<file path="src/rtl/booth_radix4_seq_multiplier.sv">
// Sequential radix-4 Booth multiplier: two multiplier bits retired per clock, registered 2*WIDTH product.
// Optional BOOTH_UNSIGNED_EN: honour is_signed (zero-extend operands when 0); otherwise operands are always signed.
module booth_radix4_seq_multiplier #(
    parameter int WIDTH = 64
) (
    input  logic                 clk,
    input  logic                 reset,
    input  logic                 start,
    input  logic                 is_signed,
    input  logic [WIDTH-1:0]     multiplicand,
    input  logic [WIDTH-1:0]     multiplier,
    output logic [2*WIDTH-1:0]   result,
    output logic                 busy,
    output logic                 done
);

    localparam int EXT       = WIDTH + 2;
    localparam int NUM_STEPS = EXT / 2;
    localparam int CNT_W     = $clog2(NUM_STEPS + 1);
    localparam logic [CNT_W-1:0] LAST_STEP = CNT_W'(NUM_STEPS - 1);

    typedef enum logic [1:0] {
        IDLE        = 2'b00,
        CALCULATING = 2'b01,
        DONE        = 2'b10
    } stateT;

    stateT                   state;
    logic signed [EXT-1:0]   mcand;
    logic [EXT:0]            yWin;
    logic signed [2*EXT-1:0] acc;
    logic signed [2*EXT-1:0] accShifted;
    logic signed [2*EXT-1:0] ppWide;
    logic signed [2*EXT-1:0] accNext;
    logic signed [EXT-1:0]   pp;
    logic [CNT_W-1:0]        stepCount;
    logic                    extM;
    logic                    extY;

`ifdef BOOTH_UNSIGNED_EN
    assign extM = is_signed & multiplicand[WIDTH-1];
    assign extY = is_signed & multiplier[WIDTH-1];
`else
    logic unusedIsSigned;
    assign unusedIsSigned = is_signed;
    assign extM = multiplicand[WIDTH-1];
    assign extY = multiplier[WIDTH-1];
`endif

    // Booth digit selection; the E-bit width leaves headroom so +/-2M never overflows.
    function automatic logic signed [EXT-1:0] boothPartial(input logic [2:0] win,
                                                          input logic signed [EXT-1:0] m);
        case (win)
            3'b000, 3'b111: return {EXT{1'b0}};
            3'b001, 3'b010: return m;
            3'b011:         return m <<< 1;
            3'b100:         return -(m <<< 1);
            3'b101, 3'b110: return -m;
            default:        return {EXT{1'b0}};
        endcase
    endfunction

    assign busy = (state == CALCULATING);
    assign done = (state == DONE);

    // Next accumulator value: arithmetic shift by two, partial product added at the top.
    always_comb begin
        pp         = boothPartial(yWin[2:0], mcand);
        accShifted = acc >>> 2;
        ppWide     = {{2{pp[EXT-1]}}, pp, {(EXT-2){1'b0}}};
        accNext    = accShifted + ppWide;
    end

    // Controller, operand latches, accumulator and result register.
    always_ff @(posedge clk or posedge reset) begin
        if (reset) begin
            state     <= IDLE;
            result    <= '0;
            acc       <= '0;
            stepCount <= '0;
            mcand     <= '0;
            yWin      <= '0;
        end else begin
            case (state)
                IDLE, DONE: begin
                    if (start) begin
                        mcand     <= {{2{extM}}, multiplicand};
                        yWin      <= {{2{extY}}, multiplier, 1'b0};
                        acc       <= '0;
                        stepCount <= '0;
                        state     <= CALCULATING;
                    end
                end
                CALCULATING: begin
                    acc       <= accNext;
                    yWin      <= yWin >> 2;
                    stepCount <= stepCount + CNT_W'(1);
                    if (stepCount == LAST_STEP) begin
                        result <= accNext[2*WIDTH-1:0];
                        state  <= DONE;
                    end
                end
                default: state <= IDLE;
            endcase
        end
    end

endmodule

</file>
<file path="config.mk">
export PLATFORM = asap7
export DESIGN_NAME = booth_radix4_seq_multiplier
export DESIGN_NICKNAME = d
export VERILOG_FILES = /design/src/rtl/booth_radix4_seq_multiplier.sv
export SDC_FILE = /design/constraint.sdc
export NUM_CORES = 1
export LEC_CHECK = 0
export BUFFER_PORTS_ARGS = -buffer_cell BUFx4_ASAP7_75t_R
export CORE_UTILIZATION = 46
export CORNER = WC
export CTS_CLUSTER_DIAMETER = 10
export DETAILED_ROUTE_END_ITERATION = 10
export HOLD_SLACK_MARGIN = 5.0
export MAX_ROUTING_LAYER = M5
export PLACE_DENSITY_LB_ADDON = 0.12
export SLEW_MARGIN = 5
export SYNTH_ARGS = -nofsm -noshare
export SYNTH_HDL_FRONTEND = slang
export SYNTH_SLANG_ARGS = --single-unit
</file>
<file path="constraint.sdc">
# times in ps, capacitances in fF
create_clock -name clk -period 2610 [get_ports clk]
set_input_delay 130.5 -clock clk [delete_from_list [all_inputs] [get_ports clk]]
set_output_delay 130.5 -clock clk [all_outputs]
set_load 2 [all_outputs]
</file>
Word-level counts from Yosys, hierarchy flattened
Cells that the tools add are included.
{ "word_totals": {"reg_bits": 399, "input_bits": 132, "out_inout_bits": 130, "elab_cells": 43} }
{ "op_classes": {"addsub": 4, "n_eq_ne": 12, "muxes": 10, "n_reduce_logical": 11} }
{ "op_table": {"columns": ["op", "n"], "rows": [
  ["66-bit one-hot mux with 5 select lines", 1],
  ["132-bit one-hot mux with 2 select lines", 1],
  ["67-bit one-hot mux with 2 select lines", 1],
  ["132-bit 2-to-1 mux", 1],
  ["130-bit by 130-bit adder with 131-bit output", 1],
  ["67-bit 2-to-1 mux", 1],
  ["64-bit negation with 66-bit output", 1],
  ["65-bit negation with 66-bit output", 1],
  ["3-bit equality test (second input constant)", 4],
  ["6-bit one-hot mux with 2 select lines", 1],
  ["2-bit AND reduction", 4],
  ["2-bit OR reduction", 4],
  ["6-bit by 1-bit adder with 6-bit output (second input constant)", 1],
  ["3-bit by 2-bit equality test with 1-bit output (second input constant)", 2],
  ["6-bit equality test (second input constant)", 1],
  ["6-bit 2-to-1 mux", 1],
  ["2-bit 2-to-1 mux", 2],
  ["2-bit one-hot mux with 2 select lines", 1],
  ["3-bit by 1-bit equality test with 1-bit output (second input constant)", 1],
  ["3-bit zero test", 1],
  ["2-bit by 1-bit equality test with 1-bit output (second input constant)", 1],
  ["2-bit equality test (second input constant)", 1],
  ["2-bit zero test", 1],
  ["2-bit by 1-bit != test with 1-bit output (second input constant)", 1],
  ["other kinds (2)", 2]
]} }

Depth between registers and ports, before layout
Gate-level depths: netlist (run 1).
{ "logic_depth": {"ltp_word": 5, "ltp_mapped": 19, "mapped_depth_nobuf": 16} }

Worst setup path before layout (run 1)
No wires, ideal clock.
{ "synth_path": {"path_kind": "flip-flop to flip-flop", "start": "register mcand[18]", "end": "register acc[122]", "setup_time_ps": 10.9, "arrival_ps": 956.1, "required_time_ps": 2599.1, "setup_slack_ps": 1643.0, "stages_incl_launch_ff": 17, "path_buffers": 2, "synth_period_minus_slack_ps": 967.0, "path_cell_list": "DFFASRHQNx1 > AND4x2 > BUFx6f > NAND2x1 > OR4x1 > OR5x1 > OA211x2 > NAND2x1 > XNOR2x2 > OR4x1 > OR2x2 > OR4x1 > OA221x2 > OA211x2 > XNOR2x1 > AO32x1 > BUFx3"} }
{ "synth_between": {"elab_chain_len": 4, "elab_cells_between_ends": 5, "cone_classes": "add/sub: 3; mux: 2"} }
{ "synth_rtl": {"columns": ["element", "line_no", "rtl"], "rows": [
  ["start, declared", "29", "logic signed [EXT-1:0] mcand;"],
  ["start signal, assigned", "87", "mcand <= {{2{extM}}, multiplicand};"],
  ["65-bit negation with 66-bit output / 64-bit negation with 66-bit output (equally long branches)", "57, 58", null],
  ["66-bit one-hot mux with 5 select lines (*)", "53", "case (win)"],
  ["130-bit by 130-bit adder with 131-bit output (*)", "71", "accNext = accShifted + ppWide;"],
  ["132-bit one-hot mux with 2 select lines (*)", "84", "case (state)"],
  ["end signal, assigned", "95", "acc <= accNext;"],
  ["end, declared", "31", "logic signed [2*EXT-1:0] acc;"]
]} }
Mark *: on every way between the ends. The rest lies on a longest branch, timed or not.
A chain may end at the register's enable or synchronous reset.

Final worst setup path (run 1)
{ "layout_path": {"start": "register yWin[1]", "end": "register acc[130]"} }
{ "layout_between": {"elab_chain_len": 5, "elab_cells_between_ends": 14, "cone_classes": "add/sub: 1; eq/ne: 7; mux: 2; reduce/logical: 4"} }
{ "layout_rtl": {"columns": ["element", "line_no", "rtl"], "rows": [
  ["start, declared", "30", "logic [EXT:0] yWin;"],
  ["start signal, assigned", "88", "yWin <= {{2{extY}}, multiplier, 1'b0};"],
  ["start signal, assigned", "96", "yWin <= yWin >> 2;"],
  ["3-bit equality test, or another cell as far along", "53", null],
  ["2-bit OR reduction", null, null],
  ["66-bit one-hot mux with 5 select lines (*)", "53", null],
  ["130-bit by 130-bit adder with 131-bit output (*)", "71", null],
  ["132-bit one-hot mux with 2 select lines (*)", "84", null]
]} }
Marked as above.

==> metrics.cfg, run 1 <==
[status]
status = completed

[drt]
drt_iter0_drc = 783
vias = 30844
wl_m2_mm = 4.10
firstDrtPassIters = 4
wl_m4_mm = 1.14
drt-total-wl_mm = 10.2
routedWlPerCell_um = 2.74
drtAntennaViolNets = 0
avgViaCountPerCell = 8.28
drcViolationCount = 0
dr_wl_m3_mm = 4.70

[clock_tree]
path_clk_slew_ps = 23
cts_sinks = 394
cts_setup_buffers = 0
cts_buffers = 27
cts_hold_buf = 0
cts_resized = 0
htreeDepth = 1
cts_root_buffer = BUFx8
clockBufferDepth = 3
clock_latency_ps = 144
cts_tree = built

[timing]
hold_viol_final = 0
timing.max_slew.rel_slack = 0.0605
report.final.setup_viol = 0
post-route-period-util = 0.489
fmax_mhz = 784
tightest_slew_ps = 301
fin_skew_ps = 17.3
finalMaxSlewViolations = 0
fin_tns_setup_ps = 0
fin_crit_ps = 1275
rsz0062_at_grt = false

[setup_path]
critical_path_buf_inv_count = 2
worstPathArrival_ps = 1403
critPathMostFrequentCell = OA211x2
crit_chain = BUFx5 -> NOR2x1 -> NAND2x1 -> BUFx2 -> OA22x2 -> OA211x2 -> OA21x2 -> XNOR2x2 -> OR4x1 -> OA221x2 -> OR4x1 -> OA211x2 -> OA221x2 -> OA211x2 -> OA211x2 -> OR3x1
startpoint_type = register
max_stage_delay_ps = 131
endpoint_kind = register
cp.required_ps = 2738
cpLargestDelayFamily = compound AO/OA/AOI/OAI gates
critPathMaxFanout = 57
cpMaxStageDelayCell = BUFx2
criticalPathCategory = register to register

[logic_synthesis]
synth_top_area_share = 0.365
ys_types = 49
netlist_instances = 2962
synth_most_common_cell = DFFASRHQNx1
synth_common_cells = DFFASRHQNx1, INVx1, OA21x2, BUFx2, AO21x1
avgSynthCellArea_um2 = 0.138
yosysTopAreaCell = DFFASRHQNx1
ys_warn_count = 1
synth.area.top_cells = DFFASRHQNx1, OA21x2, XNOR2x2
netlist_area_um2 = 409
ys_ff_latch = 394
async_reset_ff_frac = 1.00
ys_seq_area_frac = 0.365
synth_ff_type = DFFASRHQNx1

[layout]
n_fill_cell = 4524
syn2layout_area_growth_pct = 11.8
final_core_util = 0.517
fin_nets = 3563
antenna_cells = 0
layout-drive-gt1-share = 0.351
seq_area_um2 = 149
fin_area_um2 = 457
multi_input_area_um2 = 227

[place]
portBuffers = 260
place_congestion = 0.685
place_area_um2 = 445
dp_hpwl_mm = 7.58

[hold_path]
min-delay-path-class = input pin to asynchronous set/reset pin

[floorplan]
die_w_um = 31.8
die_height_um = 31.8
dieArea_mm2 = 0.00101
num_rows = 110
coreArea_um2 = 884
start_util = 0.462
io_pins = 262

[global_route]
grt_max_degree = 105
grt_pass1_wl_mm = 15.2
grt_pass1_vias = 26779
grt_use_total = 0.152
overflow = 0

[flow_run]
max_cap_viol_count = 0

flip-flops by register name, indices dropped and copies added (netlist names):
register and cells:
yWin 66, mcand 64, result 128, stepCount 6, acc 128, state 2
kinds of logic (layout without fill, tap and decap cells):
logic type / count (synthesis) / in the layout / share of synthesized area
compound gates: 963 / 963 / 0.281
fa+ha+maj: 57 / 57 / 0.0185
simple gates: 827 / 827 / 0.193
flops: 394 / 394 / 0.365
other cells: 1 / 394 / 0.000107
xor+xnor: 158 / 158 / 0.0623
buf+inv: 562 / 655 / 0.0796
cell type report:
class | instances | area share
Clock inverter | 13 | 0.00616
Clock buffer | 34 | 0.0202
Tap cell | 276 | 0.0176
Timing Repair Buffer | 294 | 0.0649
Sequential cell | 394 | 0.327
Inverter | 314 | 0.0303
Tie cell | 394 | 0.0377
Multi-Input combinational cell | 2005 | 0.496
routing by layer:
layer	part of all wire	global-route usage	vias to the layer above
M1	-	-	11053
M2	0.40	0.306	17415
M3	0.46	0.223	2141
M4	0.11	0.0272	235
M5	0.026	0.0189	0
M6	0	-	0
M7	0	-	-
per-stage QoR:
stage	std cells	worst slack, ps	hold WS [ps]
after floorplan	3355	550	79.1
after global placement	3677	1384	82.8
after detailed placement	3677	1383	84.0
after CTS	3724	1373	15.1
after global routing	3724	1323	17.3
final	3724	1335	23.5
path summary, 6_finish.rpt:
kind | slack (ps) | startpoint | cells past startpoint | to
setup / recovery | 1335 | yWin[1] | 16 | acc[130]
hold reg to reg | 82 | result[64] | 1 | result[64]
setup reg to reg | 1335 | yWin[1] | 16 | acc[130]
hold / removal | 24 | reset | 2 | yWin[21]
min in group clk | 31 | multiplicand[11] | 2 | mcand[11]
max in group asynchronous | 2145 | reset | 5 | mcand[17]
cells in the final DEF, fill, tap and decap left out, types with 10 or more instances in the layout:
cell	n
OAI22x1	94
OA211x2	49
BUFx4	260
AOI221x1	15
AO21x1	210
OA221x2	10
AO32x1	111
OA222x2	13
OA22x2	20
XOR2x2	34
OA21x2	288
OR5x1	30
DFFASRHQNx1	394
AND4x1	56
OR3x1	97
BUFx2	21
OAI21x1	34
NOR2x1	47
AOI21x1	37
OR2x2	114
NAND2x1	190
NAND3x1	30
AND2x2	100
XNOR2x2	116
BUFx16f	24
MAJx2	56
OR4x1	52
AND5x1	19
TIEHIx1	394
OA31x2	30
AO221x1	10
AND3x1	80
INVx1	311
AO31x2	19
Power of run 1 is left out: the tool's default activity adds up to more than one toggle a clock period on the data nets, which glitch-free logic cannot reach.
==> inputs of run 2 (changes only) <==
==> constraint.sdc (replaced) <==
# times in ps, capacitances in fF
create_clock -name clk -period 1297 [get_ports clk]
set_input_delay 64.85 -clock clk [delete_from_list [all_inputs] [get_ports clk]]
set_output_delay 64.85 -clock clk [all_outputs]
set_load 2 [all_outputs]
==> run 2 against run 1 <==
  * Hold slack lost 13 ps
  * First-iteration DRC count grew 6.6%
  * Count of clock-buffer cells in the layout up 2
  * Clock skew up 3.6 ps
  * Register-to-register slack worse by 1200 ps
  * Critical path depth fell by 2
  * Utilization increased by 2.4 points
  * Final area grew 4.7%
  * Routed wire length up 0.90%
  * Maximum frequency grew 9.5%
  * Via count grew 4.0%
==> metrics.cfg, run 2 (synthesis gave the netlist of run 1 again) <==
[timing]
fin_tns_setup_ps = 0  ; unchanged
hold_viol_final = 0  ; unchanged
finalMaxSlewViolations = 0  ; unchanged
fmax_mhz = 858  ; +9.5%
timing.max_slew.rel_slack = 0.164  ; +0.103
fin_crit_ps = 1165  ; -110 ps
tightest_slew_ps = 268  ; -33.0 ps
fin_skew_ps = 20.9  ; +3.64 ps
report.final.setup_viol = 0  ; unchanged
rsz0062_at_grt = false
post-route-period-util = 0.898  ; +0.410

[drt]
wl_m4_mm = 1.03  ; -9.2%
dr_wl_m3_mm = 4.77  ; +1.5%
routedWlPerCell_um = 2.58  ; -6.0%
drt-total-wl_mm = 10.3  ; +0.90%
drtAntennaViolNets = 0  ; unchanged
drt_iter0_drc = 835  ; +6.6%
drcViolationCount = 0  ; unchanged
firstDrtPassIters = 4  ; unchanged
avgViaCountPerCell = 8.02  ; -3.2%
vias = 32075  ; +4.0%
wl_m2_mm = 4.21  ; +2.6%

[setup_path]
startpoint_type = register
crit_chain = AND4x1 -> AND3x1 -> AND3x1 -> OA211x2 -> AND2x2 -> XNOR2x1 -> OR4x1 -> OA221x2 -> OR4x1 -> OA211x2 -> OA221x2 -> OA211x2 -> OA211x2 -> OR3x1
max_stage_delay_ps = 167  ; +36 ps
worstPathArrival_ps = 1294  ; -109 ps
criticalPathCategory = register to register
endpoint_kind = register
cpMaxStageDelayCell = AND4x1
critPathMaxFanout = 16  ; -72%
critPathMostFrequentCell = OA211x2
cp.required_ps = 1426  ; -1312 ps

[clock_tree]
clock_latency_ps = 150  ; +6 ps
path_clk_slew_ps = 22  ; about the same
cts_buffers = 28  ; +3.7%
cts_setup_buffers = 0  ; unchanged
cts_sinks = 394  ; unchanged
cts_root_buffer = BUFx8
cts_tree = built
htreeDepth = 1  ; unchanged
clockBufferDepth = 3  ; unchanged

[place]
place_congestion = 0.696  ; +1.5%
portBuffers = 260  ; unchanged
dp_hpwl_mm = 7.53  ; -0.62%

[floorplan]
dieArea_mm2 = 0.00101  ; unchanged
coreArea_um2 = 884  ; unchanged
start_util = 0.462  ; unchanged
die_height_um = 31.8  ; unchanged
die_w_um = 31.8  ; unchanged
io_pins = 262  ; unchanged
num_rows = 110  ; unchanged

[layout]
largestRegisters = acc (128), result (128), yWin (66)
n_fill_cell = 4608  ; +1.9%
syn2layout_area_growth_pct = 17.0
fin_nets = 3834  ; +7.6%
final_cell_mix = DFFASRHQNx1, TIEHIx1, INVx1
antenna_cells = 0  ; unchanged
layout-drive-gt1-share = 0.399  ; +0.0480

[global_route]
grt_use_total = 0.154  ; +0.00155
grt_pass1_vias = 27871  ; +4.1%
overflow = 0  ; unchanged
grt_max_degree = 108  ; +2.9%
grt_pass1_wl_mm = 15.5  ; +2.0%

[status]
status = completed

[hold_path]
min-delay-path-class = input pin to register

[flow_run]
max_cap_viol_count = 0  ; unchanged

==> run 2: cell count changes in the layout (fill, tap and decap cells not counted), moves of 3 or more <==
cell,delta
BUFx2,+268
BUFx10,-3
BUFx16f,+3
BUFx8,+3
==> run 2: layout make-up <==
type | instances | area (um^2) | area share
tie | 394 | 17.2 | 0.0360
clock buffer | 36 | 9.78 | 0.0205
tap | 276 | 8.05 | 0.0168
clock inverter | 16 | 3.50 | 0.00732
sequential | 394 | 149 | 0.312
inverter | 314 | 13.9 | 0.0290
multi-input combinational | 2005 | 227 | 0.474
timing repair buffer | 564 | 49.7 | 0.104
==> run 2: repair_timing <==
item                      in CTS  in global routing
hold endpoints to repair     194                 16
resized for setup              0                  0
hold buffers                 247                 16
==> run 2: worst paths after layout <==
| kind | from | endpoint | slack [ps] | depth (start not counted) |
|---|---|---|---|---|
| min in group asynchronous | reset | yWin[31] | 13 | 4 |
| max in group asynchronous | reset | mcand[39] | 935 | 6 |
| min | multiplier[1] | yWin[2] | 11 | 3 |
| max | mcand[1] | acc[130] | 132 | 14 |
| max reg2reg | mcand[1] | acc[130] | 132 | 14 |
| min reg2reg | acc[11] | acc[9] | 81 | 1 |
==> run 2: worst max-delay path, delay by kind of cell (launching register included) <==
kind,cells,cell delay (ps)
xor+xnor,1,34
simple gates,7,585
compound gates,6,372
flops,1,144
==> run 2: per-stage QoR <==
stage | util | instance area [um^2] | std cells | hold WS (ps) | worst slack (ps)
2_1_floorplan | - | 426 | 3355 | 79.1 | 280
3_3_place_gp | 0.504 | 445 | 3683 | 84.7 | 172
3_5_place_dp | 0.504 | 445 | 3683 | 84.4 | 157
4_1_cts | 0.539 | 477 | 3982 | 5.03 | 140
5_1_grt | 0.541 | 478 | 3999 | 5.41 | 112
6_report | 0.541 | 478 | 3999 | 10.8 | 132
==> run 2: routing by layer <==
layer,vias to the layer above,global-route usage,part of all wire
M1,11599,-,-
M7,-,-,0
M5,0,0.0208,0.027
M2,18073,0.311,0.41
M6,0,-,0
M3,2154,0.226,0.46
M4,249,0.0225,0.10
Power of run 2 is left out for the same reason.
==> inputs of run 3 (changes only) <==
--- a/config.mk
+++ b/config.mk
@@ -5,7 +5,8 @@
 export SDC_FILE = /design/constraint.sdc
 export NUM_CORES = 1
 export LEC_CHECK = 0
-export BUFFER_PORTS_ARGS = -buffer_cell BUFx4_ASAP7_75t_R
+export BUFFER_PORTS_ARGS = -buffer_cell BUFx2_ASAP7_75t_R
+export CAP_MARGIN = 15
 export CORE_UTILIZATION = 46
 export CORNER = WC
 export CTS_CLUSTER_DIAMETER = 10
==> run 3 against run 2 <==
  * Clock skew decreased by 2.8 ps
  * Final area shrank 1.6%
  * Routed wire length grew 0.12%
  * Maximum frequency rose by 1.2%
  * Register-to-register slack better by 13 ps
  * Die area stayed put
  * Flip-flop and latch count stayed put
  * Critical path depth up 1
  * Final cell count up 0.33%
  * Highest routed layer unchanged
==> metrics.cfg, run 3 (synthesis gave the netlist of run 1 again) <==
[setup_path]
worstPathArrival_ps = 1281  ; -14 ps
criticalPathCategory = register to register
cp.required_ps = 1426  ; about the same
startpoint_type = register
critPathLaunch = yWin[0]
timing.rr.start = yWin[0]
critPathMaxFanout = 22  ; +6
endpoint_kind = register

[clock_tree]
cts_tree = built
htreeDepth = 1  ; unchanged
path_clk_slew_ps = 23  ; about the same
cts_root_buffer = BUFx8
cts_sinks = 394  ; unchanged
cts_buffers = 27  ; -3.6%
cts_setup_buffers = 0  ; unchanged
clock_latency_ps = 145  ; -5 ps
clockBufferDepth = 3  ; unchanged

[timing]
report.final.setup_viol = 0  ; unchanged
timing.max_slew.rel_slack = 0.176  ; +0.0117
hold_viol_final = 0  ; unchanged
fmax_mhz = 868  ; +1.2%
rsz0062_at_grt = false
tightest_slew_ps = 264  ; -3.76 ps
fin_tns_setup_ps = 0  ; unchanged
fin_skew_ps = 18.1  ; -2.80 ps
finalMaxSlewViolations = 0  ; unchanged
post-route-period-util = 0.888  ; -0.0104
fin_crit_ps = 1152  ; -13.5 ps

[layout]
layout-drive-gt1-share = 0.401  ; +0.00209
antenna_cells = 0  ; unchanged
n_fill_cell = 4681  ; +1.6%
final_common_cell = BUFx2
fin_nets = 3850  ; +0.42%
largestRegisters = acc (128), result (128), yWin (66)
final_cell_mix = BUFx2, DFFASRHQNx1, TIEHIx1
syn2layout_area_growth_pct = 15.1

[floorplan]
num_rows = 110  ; unchanged
coreArea_um2 = 884  ; unchanged
die_height_um = 31.8  ; unchanged
start_util = 0.462  ; unchanged
io_pins = 262  ; unchanged
dieArea_mm2 = 0.00101  ; unchanged
die_w_um = 31.8  ; unchanged

[hold_path]
min-delay-path-class = input pin to register
min-delay-start = multiplier[62]

[place]
portBuffers = 260  ; unchanged
place_congestion = 0.685  ; -1.6%
dp_hpwl_mm = 7.59  ; +0.78%

[global_route]
grt_max_degree = 108  ; unchanged
overflow = 0  ; unchanged
grt_use_total = 0.155  ; +0.00129
grt_pass1_wl_mm = 15.7  ; +0.84%
grt_pass1_vias = 28263  ; +1.4%

[drt]
firstDrtPassIters = 5  ; +1
vias = 31975  ; -0.31%
drt_iter0_drc = 834  ; -0.12%
drcViolationCount = 0  ; unchanged
avgViaCountPerCell = 7.97  ; -0.63%
routedWlPerCell_um = 2.57  ; -0.21%
drtAntennaViolNets = 0  ; unchanged
drt-total-wl_mm = 10.3  ; +0.12%

[status]
status = completed

[flow_run]
max_cap_viol_count = 0  ; unchanged

-- run 3: cell types whose count changed in the layout (fill, tap and decap cells not counted), moves of 2 or more --
| cell | previous run | this run |
|---|---|---|
| INVx4 | 3 | 1 |
| BUFx2 | 289 | 569 |
| BUFx16f | 27 | 25 |
| BUFx10 | 0 | 3 |
| INVx3 | 4 | 2 |
| BUFx3 | 4 | 2 |
| CKINVDCx11 | 2 | 0 |
| BUFx4 | 260 | 0 |
| BUFx6f | 4 | 6 |
-- run 3: final cells by class --
| class | count | area [um^2] | share of cell area |
|---|---|---|---|
| timing repair buffer | 581 | 43.4 | 0.0923 |
| tap | 276 | 8.05 | 0.0171 |
| tie | 394 | 17.2 | 0.0366 |
| clock inverter | 10 | 2.04 | 0.00434 |
| inverter | 314 | 13.9 | 0.0294 |
| sequential | 394 | 149 | 0.318 |
| multi-input combinational | 2005 | 227 | 0.482 |
| clock buffer | 38 | 9.72 | 0.0207 |
-- run 3: worst paths after layout --
path / cells past startpoint / end / slack (ps)
setup / recovery: 15 / acc[130] / 145
hold / removal: 5 / yWin[63] / 12
setup reg to reg: 15 / acc[130] / 145
hold reg to reg: 1 / yWin[63] / 78
max in group asynchronous: 6 / acc[65] / 860
min in group asynchronous: 4 / yWin[31] / 14
-- run 3: repair_timing --
item,4_1_cts,5_1_grt
gates resized for setup,0,0
hold endpoints to repair,198,0
hold buffers,279,0
-- run 3: critical path: stages, from the launching register on --
cell	delay (ps)
DFFASRHQNx1	152
BUFx3	90
XNOR2x2	123
OR3x1	59
OR5x1	73
OA211x2	65
AND2x2	44
XNOR2x1	47
AO21x1	58
OR3x1	71
OR4x1	62
OA211x2	58
OA221x2	60
OA211x2	62
OA211x2	53
OR3x1	45
-- run 3: metrics by stage --
| stage | instances | hold slack [ps] | util | setup WS [ps] | instance area [um^2] |
|---|---|---|---|---|---|
| after floorplan | 3355 | 79.1 | - | 280 | 426 |
| after global placement | 3684 | 83.1 | 0.496 | 185 | 438 |
| after detailed placement | 3684 | 84.6 | 0.496 | 172 | 438 |
| after CTS | 4011 | 6.51 | 0.532 | 165 | 470 |
| after global routing | 4012 | 5.78 | 0.532 | 137 | 470 |
| final | 4012 | 12.0 | 0.532 | 145 | 470 |
-- run 3: layer usage --
| metal | wire [um] | global-route usage |
|---|---|---|
| M7 | 0 | - |
| M3 | 4790 | 0.230 |
| M5 | 262 | 0.0190 |
| M4 | 1040 | 0.0255 |
| M2 | 4210 | 0.309 |
| M6 | 0 | - |
Power of run 3 is left out for the same reason.
